`config.mk`:
```
export PLATFORM = ihp-sg13g2
export DESIGN_NAME = anubis_theta_pipe
export DESIGN_NICKNAME = d
export VERILOG_FILES = /design/src/rtl/anubis_pkg.sv /design/src/rtl/anubis_theta_col.sv /design/src/rtl/anubis_theta_pipe.sv
export SDC_FILE = /design/constraint.sdc
export NUM_CORES = 1
export LEC_CHECK = 0
export BUFFER_PORTS_ARGS = -buffer_cell sg13g2_buf_2
export CAP_MARGIN = 5
export CORE_AREA = 35 35 267 270
export DETAILED_ROUTE_END_ITERATION = 6
export DIE_AREA = 0 0 302 305
export PLACE_DENSITY = 0.53
export SLEW_MARGIN = 25
export SYNTH_ARGS = -nofsm -noshare
export SYNTH_HDL_FRONTEND = slang
export SYNTH_HIERARCHICAL = 1
export SYNTH_SLANG_ARGS = --single-unit
```
`constraint.sdc`:
```
create_clock -name clk -period 1.6 [get_ports clk]
set_clock_uncertainty 0.2 [all_clocks]
set_input_delay 0.32 -clock clk [delete_from_list [all_inputs] [get_ports clk]]
set_output_delay 0.32 -clock clk [all_outputs]
set_load 0.02 [all_outputs]
```
`src/rtl/anubis_pkg.sv`:
```
// Shared Anubis theta definitions: GF(2^8) xtime (poly 0x11d), column type and partial-product helper.
// ANUBIS_THETA_BYPASS_EN (optional) is consumed by anubis_theta_pipe, not by this package.
package anubis_pkg;

    localparam logic [7:0] ANUBIS_POLY = 8'h1d;

    // Byte k of a column sits at [8k+7:8k], so a 32-bit word casts directly.
    typedef logic [3:0][7:0] theta_col_t;

    function automatic logic [7:0] gf_xtime(input logic [7:0] x);
        return {x[6:0], 1'b0} ^ (x[7] ? ANUBIS_POLY : 8'h00);
    endfunction

    // Partial products shared by the four output bytes:
    // [0]=2(b0^b2) [1]=2(b1^b3) [2]=4(b0^b1) [3]=4(b2^b3)
    function automatic theta_col_t theta_products(input theta_col_t c);
        theta_col_t p;
        p[0] = gf_xtime(c[0] ^ c[2]);
        p[1] = gf_xtime(c[1] ^ c[3]);
        p[2] = gf_xtime(gf_xtime(c[0] ^ c[1]));
        p[3] = gf_xtime(gf_xtime(c[2] ^ c[3]));
        return p;
    endfunction

endpackage

```
`src/rtl/anubis_theta_col.sv`:
```
// Combinational theta for one 32-bit column, given the precomputed 2x/4x partial products.
// Product ordering follows anubis_pkg::theta_products.
module anubis_theta_col
    import anubis_pkg::*;
(
    input  theta_col_t prod,
    input  theta_col_t col_in,
    output theta_col_t col_out
);

    assign col_out[3] = col_in[3] ^ prod[0] ^ prod[2];
    assign col_out[2] = col_in[2] ^ prod[1] ^ prod[2];
    assign col_out[1] = col_in[1] ^ prod[0] ^ prod[3];
    assign col_out[0] = col_in[0] ^ prod[1] ^ prod[3];

endmodule

```
`src/rtl/anubis_theta_pipe.sv`:
```
// Pipelined Anubis theta layer (1 or 2 register stages) with valid/ready stream handshake.
// Optional ANUBIS_THETA_BYPASS_EN adds in_bypass: such beats pass through undiffused.
module anubis_theta_pipe
    import anubis_pkg::*;
#(
    parameter int N_WORDS     = 4,
    parameter int PIPE_STAGES = 1
) (
    input  logic                   clk,
    input  logic                   rst_n,
    input  logic                   in_valid,
    output logic                   in_ready,
    input  logic [32*N_WORDS-1:0]  in_data,
`ifdef ANUBIS_THETA_BYPASS_EN
    input  logic                   in_bypass,
`endif
    output logic                   out_valid,
    input  logic                   out_ready,
    output logic [32*N_WORDS-1:0]  out_data,
    output logic [1:0]             occupancy
);

    localparam int W = 32 * N_WORDS;

    if (PIPE_STAGES != 1 && PIPE_STAGES != 2) begin : g_bad_stages
        $error("anubis_theta_pipe: PIPE_STAGES must be 1 or 2");
    end
    if (N_WORDS < 1 || N_WORDS > 8) begin : g_bad_words
        $error("anubis_theta_pipe: N_WORDS must be 1..8");
    end

    theta_col_t     col_in  [N_WORDS];
    theta_col_t     prod_in [N_WORDS];
    theta_col_t     col_a   [N_WORDS];
    theta_col_t     prod_a  [N_WORDS];
    theta_col_t     col_out [N_WORDS];
    logic           byp_in;
    logic           byp_a;
    logic [W-1:0]   res_data;
    logic           load_out;
    logic           accept;
    logic           drain;

`ifdef ANUBIS_THETA_BYPASS_EN
    assign byp_in = in_bypass;
`else
    assign byp_in = 1'b0;
`endif

    for (genvar k = 0; k < N_WORDS; k++) begin : g_col
        assign col_in[k]  = in_data[32*k +: 32];
        assign prod_in[k] = theta_products(col_in[k]);

        anubis_theta_col u_col (
            .prod    (prod_a[k]),
            .col_in  (col_a[k]),
            .col_out (col_out[k])
        );

        assign res_data[32*k +: 32] = byp_a ? col_a[k] : col_out[k];
    end

    if (PIPE_STAGES == 1) begin : g_one
        logic v0;

        assign in_ready  = ~v0 | out_ready;
        assign out_valid = v0;
        assign load_out  = in_valid & in_ready;
        assign col_a     = col_in;
        assign prod_a    = prod_in;
        assign byp_a     = byp_in;

        always_ff @(posedge clk or negedge rst_n) begin
            if (!rst_n) begin
                v0 <= 1'b0;
            end else if (in_ready) begin
                v0 <= in_valid;
            end
        end
    end else begin : g_two
        logic       v0;
        logic       v1;
        logic       rdy1;
        logic       s0_byp;
        theta_col_t s0_col  [N_WORDS];
        theta_col_t s0_prod [N_WORDS];

        assign rdy1      = ~v1 | out_ready;
        assign in_ready  = ~v0 | rdy1;
        assign out_valid = v1;
        assign load_out  = v0 & rdy1;
        assign col_a     = s0_col;
        assign prod_a    = s0_prod;
        assign byp_a     = s0_byp;

        always_ff @(posedge clk or negedge rst_n) begin
            if (!rst_n) begin
                v0 <= 1'b0;
                v1 <= 1'b0;
            end else begin
                if (in_ready) v0 <= in_valid;
                if (rdy1)     v1 <= v0;
            end
        end

        // Stage-0 payload needs no reset: it is only observed behind v0.
        always_ff @(posedge clk) begin
            if (in_valid && in_ready) begin
                s0_col  <= col_in;
                s0_prod <= prod_in;
                s0_byp  <= byp_in;
            end
        end
    end

    always_ff @(posedge clk or negedge rst_n) begin
        if (!rst_n) begin
            out_data <= '0;
        end else if (load_out) begin
            out_data <= res_data;
        end
    end

    assign accept = in_valid & in_ready;
    assign drain  = out_valid & out_ready;

    always_ff @(posedge clk or negedge rst_n) begin
        if (!rst_n) begin
            occupancy <= 2'd0;
        end else begin
            case ({accept, drain})
                2'b10:   occupancy <= occupancy + 2'd1;
                2'b01:   occupancy <= occupancy - 2'd1;
                default: occupancy <= occupancy;
            endcase
        end
    end

endmodule

```
==> results of run 1 <==
-- sequential cells by signal, indices dropped and copies added (netlist names) --
name,count
out_data,128
occupancy,2
out_valid,1
-- where the power goes --
part	total [mW]	internal, mW	switching [mW]
sequential	6.71	6.24	0.470
clock	4.27	2.97	1.30
combinational	4.93	2.39	2.54
-- worst max-delay path, stage by stage --
cell	delay, ns
dlygate4sd3_1	0.39
buf_2	0.10
nand2_2	0.10
buf_1	0.22
buf_2	0.21
mux2_1	0.19
-- metal layers --
metal / vias to the layer above / global-route usage / routed length [um]
Metal1: 3340 / - / -
Metal5: - / 0 / 0
Metal3: 15 / 0.103 / 19700
Metal4: 0 / 0 / 147
Metal2: 2890 / 0.137 / 22400
-- metrics by stage --
step | setup WS (ns) | setup TNS (ns) | util
finish | 0.122 | 0 | 0.382
global route | 0.0652 | 0 | 0.382
CTS | 0.102 | 0 | 0.382
detailed placement | -0.0748 | -0.537 | 0.352
global placement | -0.0618 | -0.598 | 0.352
floorplan | 0.0912 | 0 | -
-- how the worst max path moves through the flow --
stage	from	to	slack [ns]	depth (start not counted)
finish	in_valid	out_data[44]	0.12	6
global route	in_valid	out_data[58]	0.07	6
CTS	in_valid	out_data[51]	0.10	6
detailed placement	in_data[54]	out_data[44]	-0.07	7
global placement	in_data[54]	out_data[36]	-0.06	7
floorplan	in_data[126]	out_data[107]	0.09	6
-- layout make-up --
type                            count  area (um^2)  area share
Clock buffer                       49         1500      0.0736
Multi-Input combinational cell    585         8930       0.437
Inverter                            1         5.44    0.000267
Clock inverter                      3         16.3    0.000800
Sequential cell                   131         6420       0.314
Timing Repair Buffer              401         3550       0.174
-- placed cells by master, fill, tap and decap left out --
cell	n
nand3b_1	2
nand2b_2	1
dfrbpq_1	131
nand2_1	1
nand2_2	1
o21ai_1	2
xor2_1	82
inv_1	4
xnor2_1	368
buf_4	4
buf_16	16
buf_1	96
dlygate4sd3_1	5
mux2_1	128
buf_2	294
buf_8	35
-- repair_timing --
action / 4_1_cts / 5_1_grt
endpoints found under the hold margin: 5 / 0
setup buffers: 0 / 0
hold buffers: 5 / 0
-- logic make-up (layout without fill, tap and decap cells) --
family                 Yosys count  count (layout)
multiplexers                   128             128
AO/OA/AOI/OAI                    2               2
AND/OR/NAND/NOR                  5               5
buffers and inverters           15             454
XOR/XNOR                       450             450
flip-flops                     131             131
==> metrics.txt, run 1 <==
status=complete, but fails checks; violated checks=max-fanout violations; Worst slew margin=0.912; Hold Startpoint=out_ready; post-route insts no fill=1170; post-route cell area=roughly 0.020 mm^2; Total Routed Length=42300 um; Peak supply drop=13800 uV; CTS tree=done; register area share after synthesis=0.403; FF-to-FF End=out_data[44]; first-pass GRT wire length=58900 um; RSZ-0062 raised after global routing=false; detailed-route vias per instance=~5.3; post-synthesis sequential element count=131; yosys warns=7; Synth top cells by count=xnor2_1 (368), dfrbpq_1 (131), mux2_1 (128), xor2_1 (82), buf_16 (11); initial antenna violation count=0; CTS Buffer Depth=3; Synth area leader=dfrbpq_1; Simple-Gate Fraction of Synth Area=0.00365; Synth top area share=0.403; Cell Pwr Density=about 800 mW/mm^2; Post-Syn Instances=731; most frequent cell after synthesis=xnor2_1; Synth Area per Inst=21.8 um^2; cts bufs inserted=49; Min Hold Slack=0.0339 ns; ANT cells=0; pin count of the biggest net entering global routing=17; Die ar.=0.0921 mm^2; clock transition at the registers of the reported paths=0.03 ns; tap cell count=0; Total Power=15.9 mW; NumNets Final=1301; crit path time final=1.48 ns; dpl hpwl=36100 um; Yosys cell types=12; crit path launch type=primary input; vias in the first global route=7365; Least-Margin Pin Slew=0.221 ns; Initial Util=0.298; Final ANT Viol Nets=0; area grow syn2layout=28.3%; HP Class=in -> reg; largest cells by area after synthesis=dfrbpq_1 (40%), xnor2_1 (34%), mux2_1 (15%), xor2_1 (7.5%), buf_16 (3.1%); CP Capture Type=flop; per-cell routed wire length=36.2 um; H-tree levels=5; share of cells above drive strength 1=0.300; Mapped Area=0.0159 mm^2; kind of critical path=in -> reg; DRC Markers=0; Hold EP=occupancy[0]; Compound-Gate Fraction of Synth Area=0.00114; Initial DRT Pass Iterations=4; LEAKAGE=2220 nW; top_reg_cell synth=dfrbpq_1; via count=6245; max-fanout violation count=1; period utilisation layout=0.924; IO Port Bufs=approximately 260; max-cap violation count=0; largest family of logic cells by synthesized area=XOR/XNOR gates; root buf cell=buf_8; CORE AREA=approximately 0.053 mm^2; Final setup violation count=0; Tot GR Track Use=0.0591; XOR/XNOR share of the synthesized area=0.410; Sink Count=~130; DP Area=0.0188 mm^2; mux contribution to synthesized area=0.146; critical path arrival=between 1.5 and 2 ns; Crit Path Max Fanout=8; Starting DRT DRC Count=197; syn nets=863; gpl congestion=0.560; Die X=302 um; worst reg2reg path depth=5; CTS-repair resized insts=0; GRT overflow=0; Final Max Slew Viols=0; Clock Latency Late Sink=about 0.36 ns; placed cell count=1113; Worst R2R Setup Slack=0.25 ns; Die Ht=305 um; reg2reg start=out_valid; Max Fclk=677 MHz; WHS Path Cells=4; FP Rows=61; CP required=between 1.5 and 2 ns; fillcell total=3326; total I/O pin count=approximately 260; final hold vios=0
Note: power is estimated with default switching activity, not from simulation.
==> run 2, diff against run 1 <==
--- a/config.mk
+++ b/config.mk
@@ -11,6 +11,7 @@
 export DETAILED_ROUTE_END_ITERATION = 6
 export DIE_AREA = 0 0 302 305
 export PLACE_DENSITY = 0.53
+export REMOVE_ABC_BUFFERS = 1
 export SLEW_MARGIN = 25
 export SYNTH_ARGS = -nofsm -noshare
 export SYNTH_HDL_FRONTEND = slang
==> run 2 against run 1 <==
The run still ends with max-fanout violations unresolved. Clock power about the same. Cell area up 1.0%. Critical path depth up 2. Sequential share of layout area down 0.32 points. Routed wire length down 0.72%. Core utilization up 0.39 points. Count of clock-buffer cells in the layout unchanged. Global-route usage about the same. Maximum frequency down 0.74%. Register-to-register slack worse by 0.06 ns. Critical path type unchanged. Critical endpoint is now out_data[103].
==> metrics.txt, run 2 (synthesized netlist as in run 1, its figures left out) <==
RSZ-0062 raised after global routing=false; GRT overflow=0 (unchanged); CP Capture Type=flop; root buf cell=buf_8; FP Rows=61 (unchanged); H-tree levels=5 (unchanged); detailed-route vias per instance=5.38 (+0.74%); tap cell count=0 (unchanged); violated checks=max-fanout violations; Final ANT Viol Nets=0 (unchanged); max-cap violation count=0 (unchanged); Initial DRT Pass Iterations=4 (unchanged); first-pass GRT wire length=59000 um (+0.28%); post-route insts no fill=1169 (-0.085%); Total Routed Length=42000 um (-0.72%); CP max stage delay=0.36 ns (-0.03 ns); period utilisation layout=0.931 (+0.00684); clock transition at the registers of the reported paths=0.03 ns (about the same); Max Fclk=672 MHz (-0.74%); via count=6286 (+0.66%); LEAKAGE=2210 nW (-0.23%); Least-Margin Pin Slew=0.245 ns (+0.0235 ns); Top delay family on crit path=buffers and inverters; NumNets Final=1300 (-0.077%); area grow syn2layout=29.6%; gpl congestion=0.564 (+0.75%); Sink Count=131 (unchanged); Initial Util=0.298 (unchanged); Die X=302 um (unchanged); Buf/Inv on CP=6 (+2); CORE AREA=0.0535 mm^2 (unchanged); vias in the first global route=7374 (+0.12%); dpl hpwl=35800 um (-0.81%); status=complete, but fails checks; most frequent cells in the layout=xnor2_1 (368), buf_2 (285), dfrbpq_1 (131); CTS-repair resized insts=0 (unchanged); share of cells above drive strength 1=0.305 (+0.00453); CP Cell Sequence=dlygate4sd3_1, buf_2, nand2_2, buf_8, buf_8, buf_8, buf_1, mux2_1; Worst slew margin=0.902 (-0.00939); Cell Pwr Density=773 mW/mm^2 (-0.76%); largest reg by FF count=out_data; initial antenna violation count=0 (unchanged); IO Port Bufs=263 (unchanged); crit path launch type=primary input; most frequent CP cell=buf_8; Hold-fix buffers, CTS=6 (+1); placed cell count=1111 (-0.18%); CP required=1.66 ns (about the same); kind of critical path=in -> reg; pin count of the biggest net entering global routing=17 (unchanged); CTS tree=done; Worst R2R Setup Slack=0.19 ns (-0.06 ns); number of flip-flops in the largest register=128 (unchanged); Final Max Slew Viols=0 (unchanged); CTS Buffer Depth=3 (unchanged); ANT cells=0 (unchanged); cts bufs inserted=49 (unchanged); postcts setup bufs=0 (unchanged); per-cell routed wire length=36.0 um (-0.63%); total I/O pin count=264 (unchanged); crit path time final=1.49 ns (+0.0109 ns); Crit Path Max Fanout=8 (unchanged); max-fanout violation count=1 (unchanged); fillcell total=3307 (-0.57%); critical path arrival=1.54 ns (about the same); Tot GR Track Use=0.0593 (+0.000185); commonest non-fill, non-tap cell in the layout=xnor2_1; slowest CP cell=dlygate4sd3_1; Die ar.=0.0921 mm^2 (unchanged); DRC Markers=0 (unchanged); HP Class=in -> reg; Starting DRT DRC Count=200 (+1.5%); Final setup violation count=0 (unchanged); post-layout util=0.386 (+0.00390); Clock Latency Late Sink=0.37 ns (about the same); Die Ht=305 um (unchanged); final hold vios=0 (unchanged); Peak supply drop=10600 uV (-23%)
run 2: cell count changes in the layout (fill, tap and decap cells not counted), sizes merged:
| cell | change |
|---|---|
| dlygate4sd3 | +1 |
| buf | -2 |
run 2: layer usage:
layer / part of all wire / vias to the layer above / wire [um] / global-route usage
Metal5: 0 / - / 0 / 0
Metal4: 0.0012 / 0 / 49 / 0
Metal3: 0.48 / 16 / 20000 / 0.104
Metal2: 0.52 / 2929 / 22000 / 0.135
Metal1: - / 3341 / - / -
run 2: where the power goes:
group          total, mW  internal (mW)  switching [mW]
clock               4.28           2.97            1.31
combinational       4.96           2.42            2.54
sequential          6.70           6.24           0.465
run 2: layout make-up:
cell class                      count  area, um^2  share of cell area
Clock buffer                       49        1500              0.0729
Clock inverter                      3        16.3            0.000791
Inverter                            1        5.44            0.000264
Multi-Input combinational cell    585        8930               0.433
Sequential cell                   131        6420               0.311
Timing Repair Buffer              400        3760               0.182
run 2: tightest hold or removal path: cells and delay by family:
kind | cells | cell delay [ns]
multiplexers | 1 | 0.11
XOR/XNOR | 1 | 0.07
buffers and inverters | 1 | 0.08
run 2: final timing paths:
path	startpoint	to	cells after the start
max	in_valid	out_data[103]	8
min	in_data[5]	out_data[5]	3
max reg2reg	out_valid	out_data[103]	7
min reg2reg	occupancy[1]	occupancy[1]	1
max in group asynchronous	rst_n	out_data[72]	3
min in group asynchronous	rst_n	out_data[17]	1
run 2: through the flow:
| stage | setup slack (ns) | total power [mW] | cell area [um^2] | hold WS (ns) | TNS [ns] |
|---|---|---|---|---|---|
| after floorplan | -0.926 | 9.64 | 15400 | 0.116 | -118.58 |
| after global placement | -0.0559 | 11.9 | 19000 | 0.0670 | -0.258 |
| after detailed placement | -0.0688 | 11.8 | 19000 | 0.0770 | -0.680 |
| after CTS | 0.122 | 16.2 | 20600 | 0.00192 | 0 |
| after global routing | 0.0510 | 16.8 | 20600 | 0.00103 | 0 |
| final | 0.111 | 15.9 | 20600 | 0.0406 | 0 |
==> run 3, diff against run 2 <==
--- a/config.mk
+++ b/config.mk
@@ -8,6 +8,7 @@
 export BUFFER_PORTS_ARGS = -buffer_cell sg13g2_buf_2
 export CAP_MARGIN = 5
 export CORE_AREA = 35 35 267 270
+export CTS_BUF_LIST = sg13g2_buf_16
 export DETAILED_ROUTE_END_ITERATION = 6
 export DIE_AREA = 0 0 302 305
 export PLACE_DENSITY = 0.53
==> run 3 against run 2 <==
The flow still finishes with violations (max-fanout violations). Count of clock-buffer cells in the layout did not move. Critical endpoint is now out_data[107]. Worst setup slack gained 0.082 ns. Sequential cell count did not move. Power is 11% higher.
==> metrics.txt, run 3 (synthesized netlist as in run 1, its figures left out) <==
status=complete, but fails checks; violated checks=max-fanout violations; Min Hold Slack=0.0332 ns (-0.00739 ns); Initial Util=0.298 (unchanged); Crit Path Max Fanout=8 (unchanged); Clock Latency Late Sink=0.29 ns (-0.08 ns); cts bufs inserted=49 (unchanged); clock transition at the registers of the reported paths=0.02 ns (about the same); H-tree levels=5 (unchanged); number of flip-flops in the largest register=128 (unchanged); Hold-fix buffers, CTS=0 (-6); Total Power=17.6 mW (+11%); largest reg by FF count=out_data; CP Capture Type=flop; Die ar.=0.0921 mm^2 (unchanged); ANT cells=0 (unchanged); most frequent CP cell=buf_8; Initial DRT Pass Iterations=4 (unchanged); area grow syn2layout=33.5%; root buf cell=buf_16; gpl congestion=0.564 (unchanged); FP Rows=61 (unchanged); Cell Pwr Density=830 mW/mm^2 (+7.4%); most frequent cells in the layout=xnor2_1 (368), buf_2 (285), dfrbpq_1 (131); via count=6262 (-0.38%); DRC Markers=0 (unchanged); first-pass GRT wire length=58900 um (-0.32%); HP Class=in -> reg; final hold vios=0 (unchanged); GRT overflow=0 (unchanged); placed cell count=1111 (unchanged); Multi-input gate area=0.00893 mm^2 (unchanged); Die X=302 um (unchanged); Total Routed Length=42000 um (about the same); dpl hpwl=35800 um (unchanged); CTS-repair resized insts=0 (unchanged); Top delay family on crit path=buffers and inverters; LEAKAGE=2200 nW (-0.83%); IO Port Bufs=263 (unchanged); Final Max Slew Viols=0 (unchanged); NumNets Final=1294 (-0.46%); Buf/Inv on CP=4 (-2); period utilisation layout=0.879 (-0.0515); CTS Buffer Depth=3 (unchanged); Reg area=0.00642 mm^2 (unchanged); Die Ht=305 um (unchanged); commonest non-fill, non-tap cell in the layout=xnor2_1; fillcell total=3260 (-1.4%); max-fanout violation count=1 (unchanged); RSZ-0062 raised after global routing=false; crit path time final=1.41 ns (-0.0824 ns); postcts setup bufs=0 (unchanged); Final setup violation count=0 (unchanged); max-cap violation count=0 (unchanged); post-layout util=0.398 (+0.0116); CORE AREA=0.0535 mm^2 (unchanged); Starting DRT DRC Count=210 (+5.0%); Final ANT Viol Nets=0 (unchanged); kind of critical path=reg -> reg; slowest CP cell=dfrbpq_1; vias in the first global route=7364 (-0.14%); share of cells above drive strength 1=0.306 (+0.00157); critical path arrival=1.38 ns (-0.16 ns); post-route insts no fill=1163 (-0.51%); post-route cell area=0.0213 mm^2 (+3.0%); Least-Margin Pin Slew=0.243 ns (-0.00195 ns); CTS tree=done; crit path launch type=flop; Peak supply drop=14500 uV (+36%); CP max stage delay=0.22 ns (-0.14 ns); tap cell count=0 (unchanged); DP Area=0.0190 mm^2 (unchanged); total I/O pin count=264 (unchanged); Worst slew margin=0.903 (about the same); CP Cell Sequence=nand2b_2, nand2_2, buf_8, buf_8, buf_8, buf_1, mux2_1; Tot GR Track Use=0.0591 (-0.000205); initial antenna violation count=0 (unchanged); Max Fclk=711 MHz (+5.9%); per-cell routed wire length=36.1 um (+0.44%); CP required=1.57 ns (-0.09 ns); pin count of the biggest net entering global routing=17 (unchanged); Sink Count=131 (unchanged); detailed-route vias per instance=5.38 (+0.13%)
==> run 3: cell count changes in the layout (fill, tap and decap cells not counted), sizes merged <==
| cell | delta |
|---|---|
| dlygate4sd3 | -6 |
==> run 3: per-stage QoR <==
stage	TNS [ns]	setup slack [ns]
3_3_place_gp	-0.258	-0.0559
5_1_grt	0	0.0554
4_1_cts	0	0.173
2_1_floorplan	-118.58	-0.926
3_5_place_dp	-0.680	-0.0688
6_report	0	0.194
==> run 3: layout make-up <==
class | count | share of cell area
clock buffer | 49 | 0.105
clock inverter | 3 | 0.000768
inverter | 1 | 0.000256
multi-input combinational | 585 | 0.420
sequential | 131 | 0.302
timing repair buffer | 394 | 0.172
==> run 3: tightest hold or removal path: stages <==
cell and delay, ns:
buf_2 0.08, inv_1 0.05, nand2_1 0.04
==> run 3: path summary, 6_finish.rpt <==
path | endpoint | depth (start not counted) | from | slack [ns]
max in group asynchronous | out_data[72] | 3 | rst_n | 0.63
hold reg to reg | occupancy[1] | 1 | occupancy[1] | 0.07
min in group asynchronous | out_data[17] | 1 | rst_n | 0.17
setup reg to reg | out_data[107] | 7 | out_valid | 0.19
hold / removal | out_valid | 3 | in_valid | 0.03
setup / recovery | out_data[107] | 7 | out_valid | 0.19
==> run 3: power breakdown <==
part,internal (mW),total (mW),switching (mW)
Combinational,2.41,4.95,2.54
Clock,4.43,5.98,1.55
Sequential,6.25,6.71,0.464
==> run 3: per-layer routing <==
| layer | vias up | global-route usage | routed length [um] | part of all wire |
|---|---|---|---|---|
| Metal3 | 30 | 0.104 | 20000 | 0.48 |
| Metal1 | 3329 | - | - | - |
| Metal4 | 0 | 0 | 270 | 0.0064 |
| Metal5 | - | 0 | 0 | 0 |
| Metal2 | 2903 | 0.135 | 21800 | 0.52 |
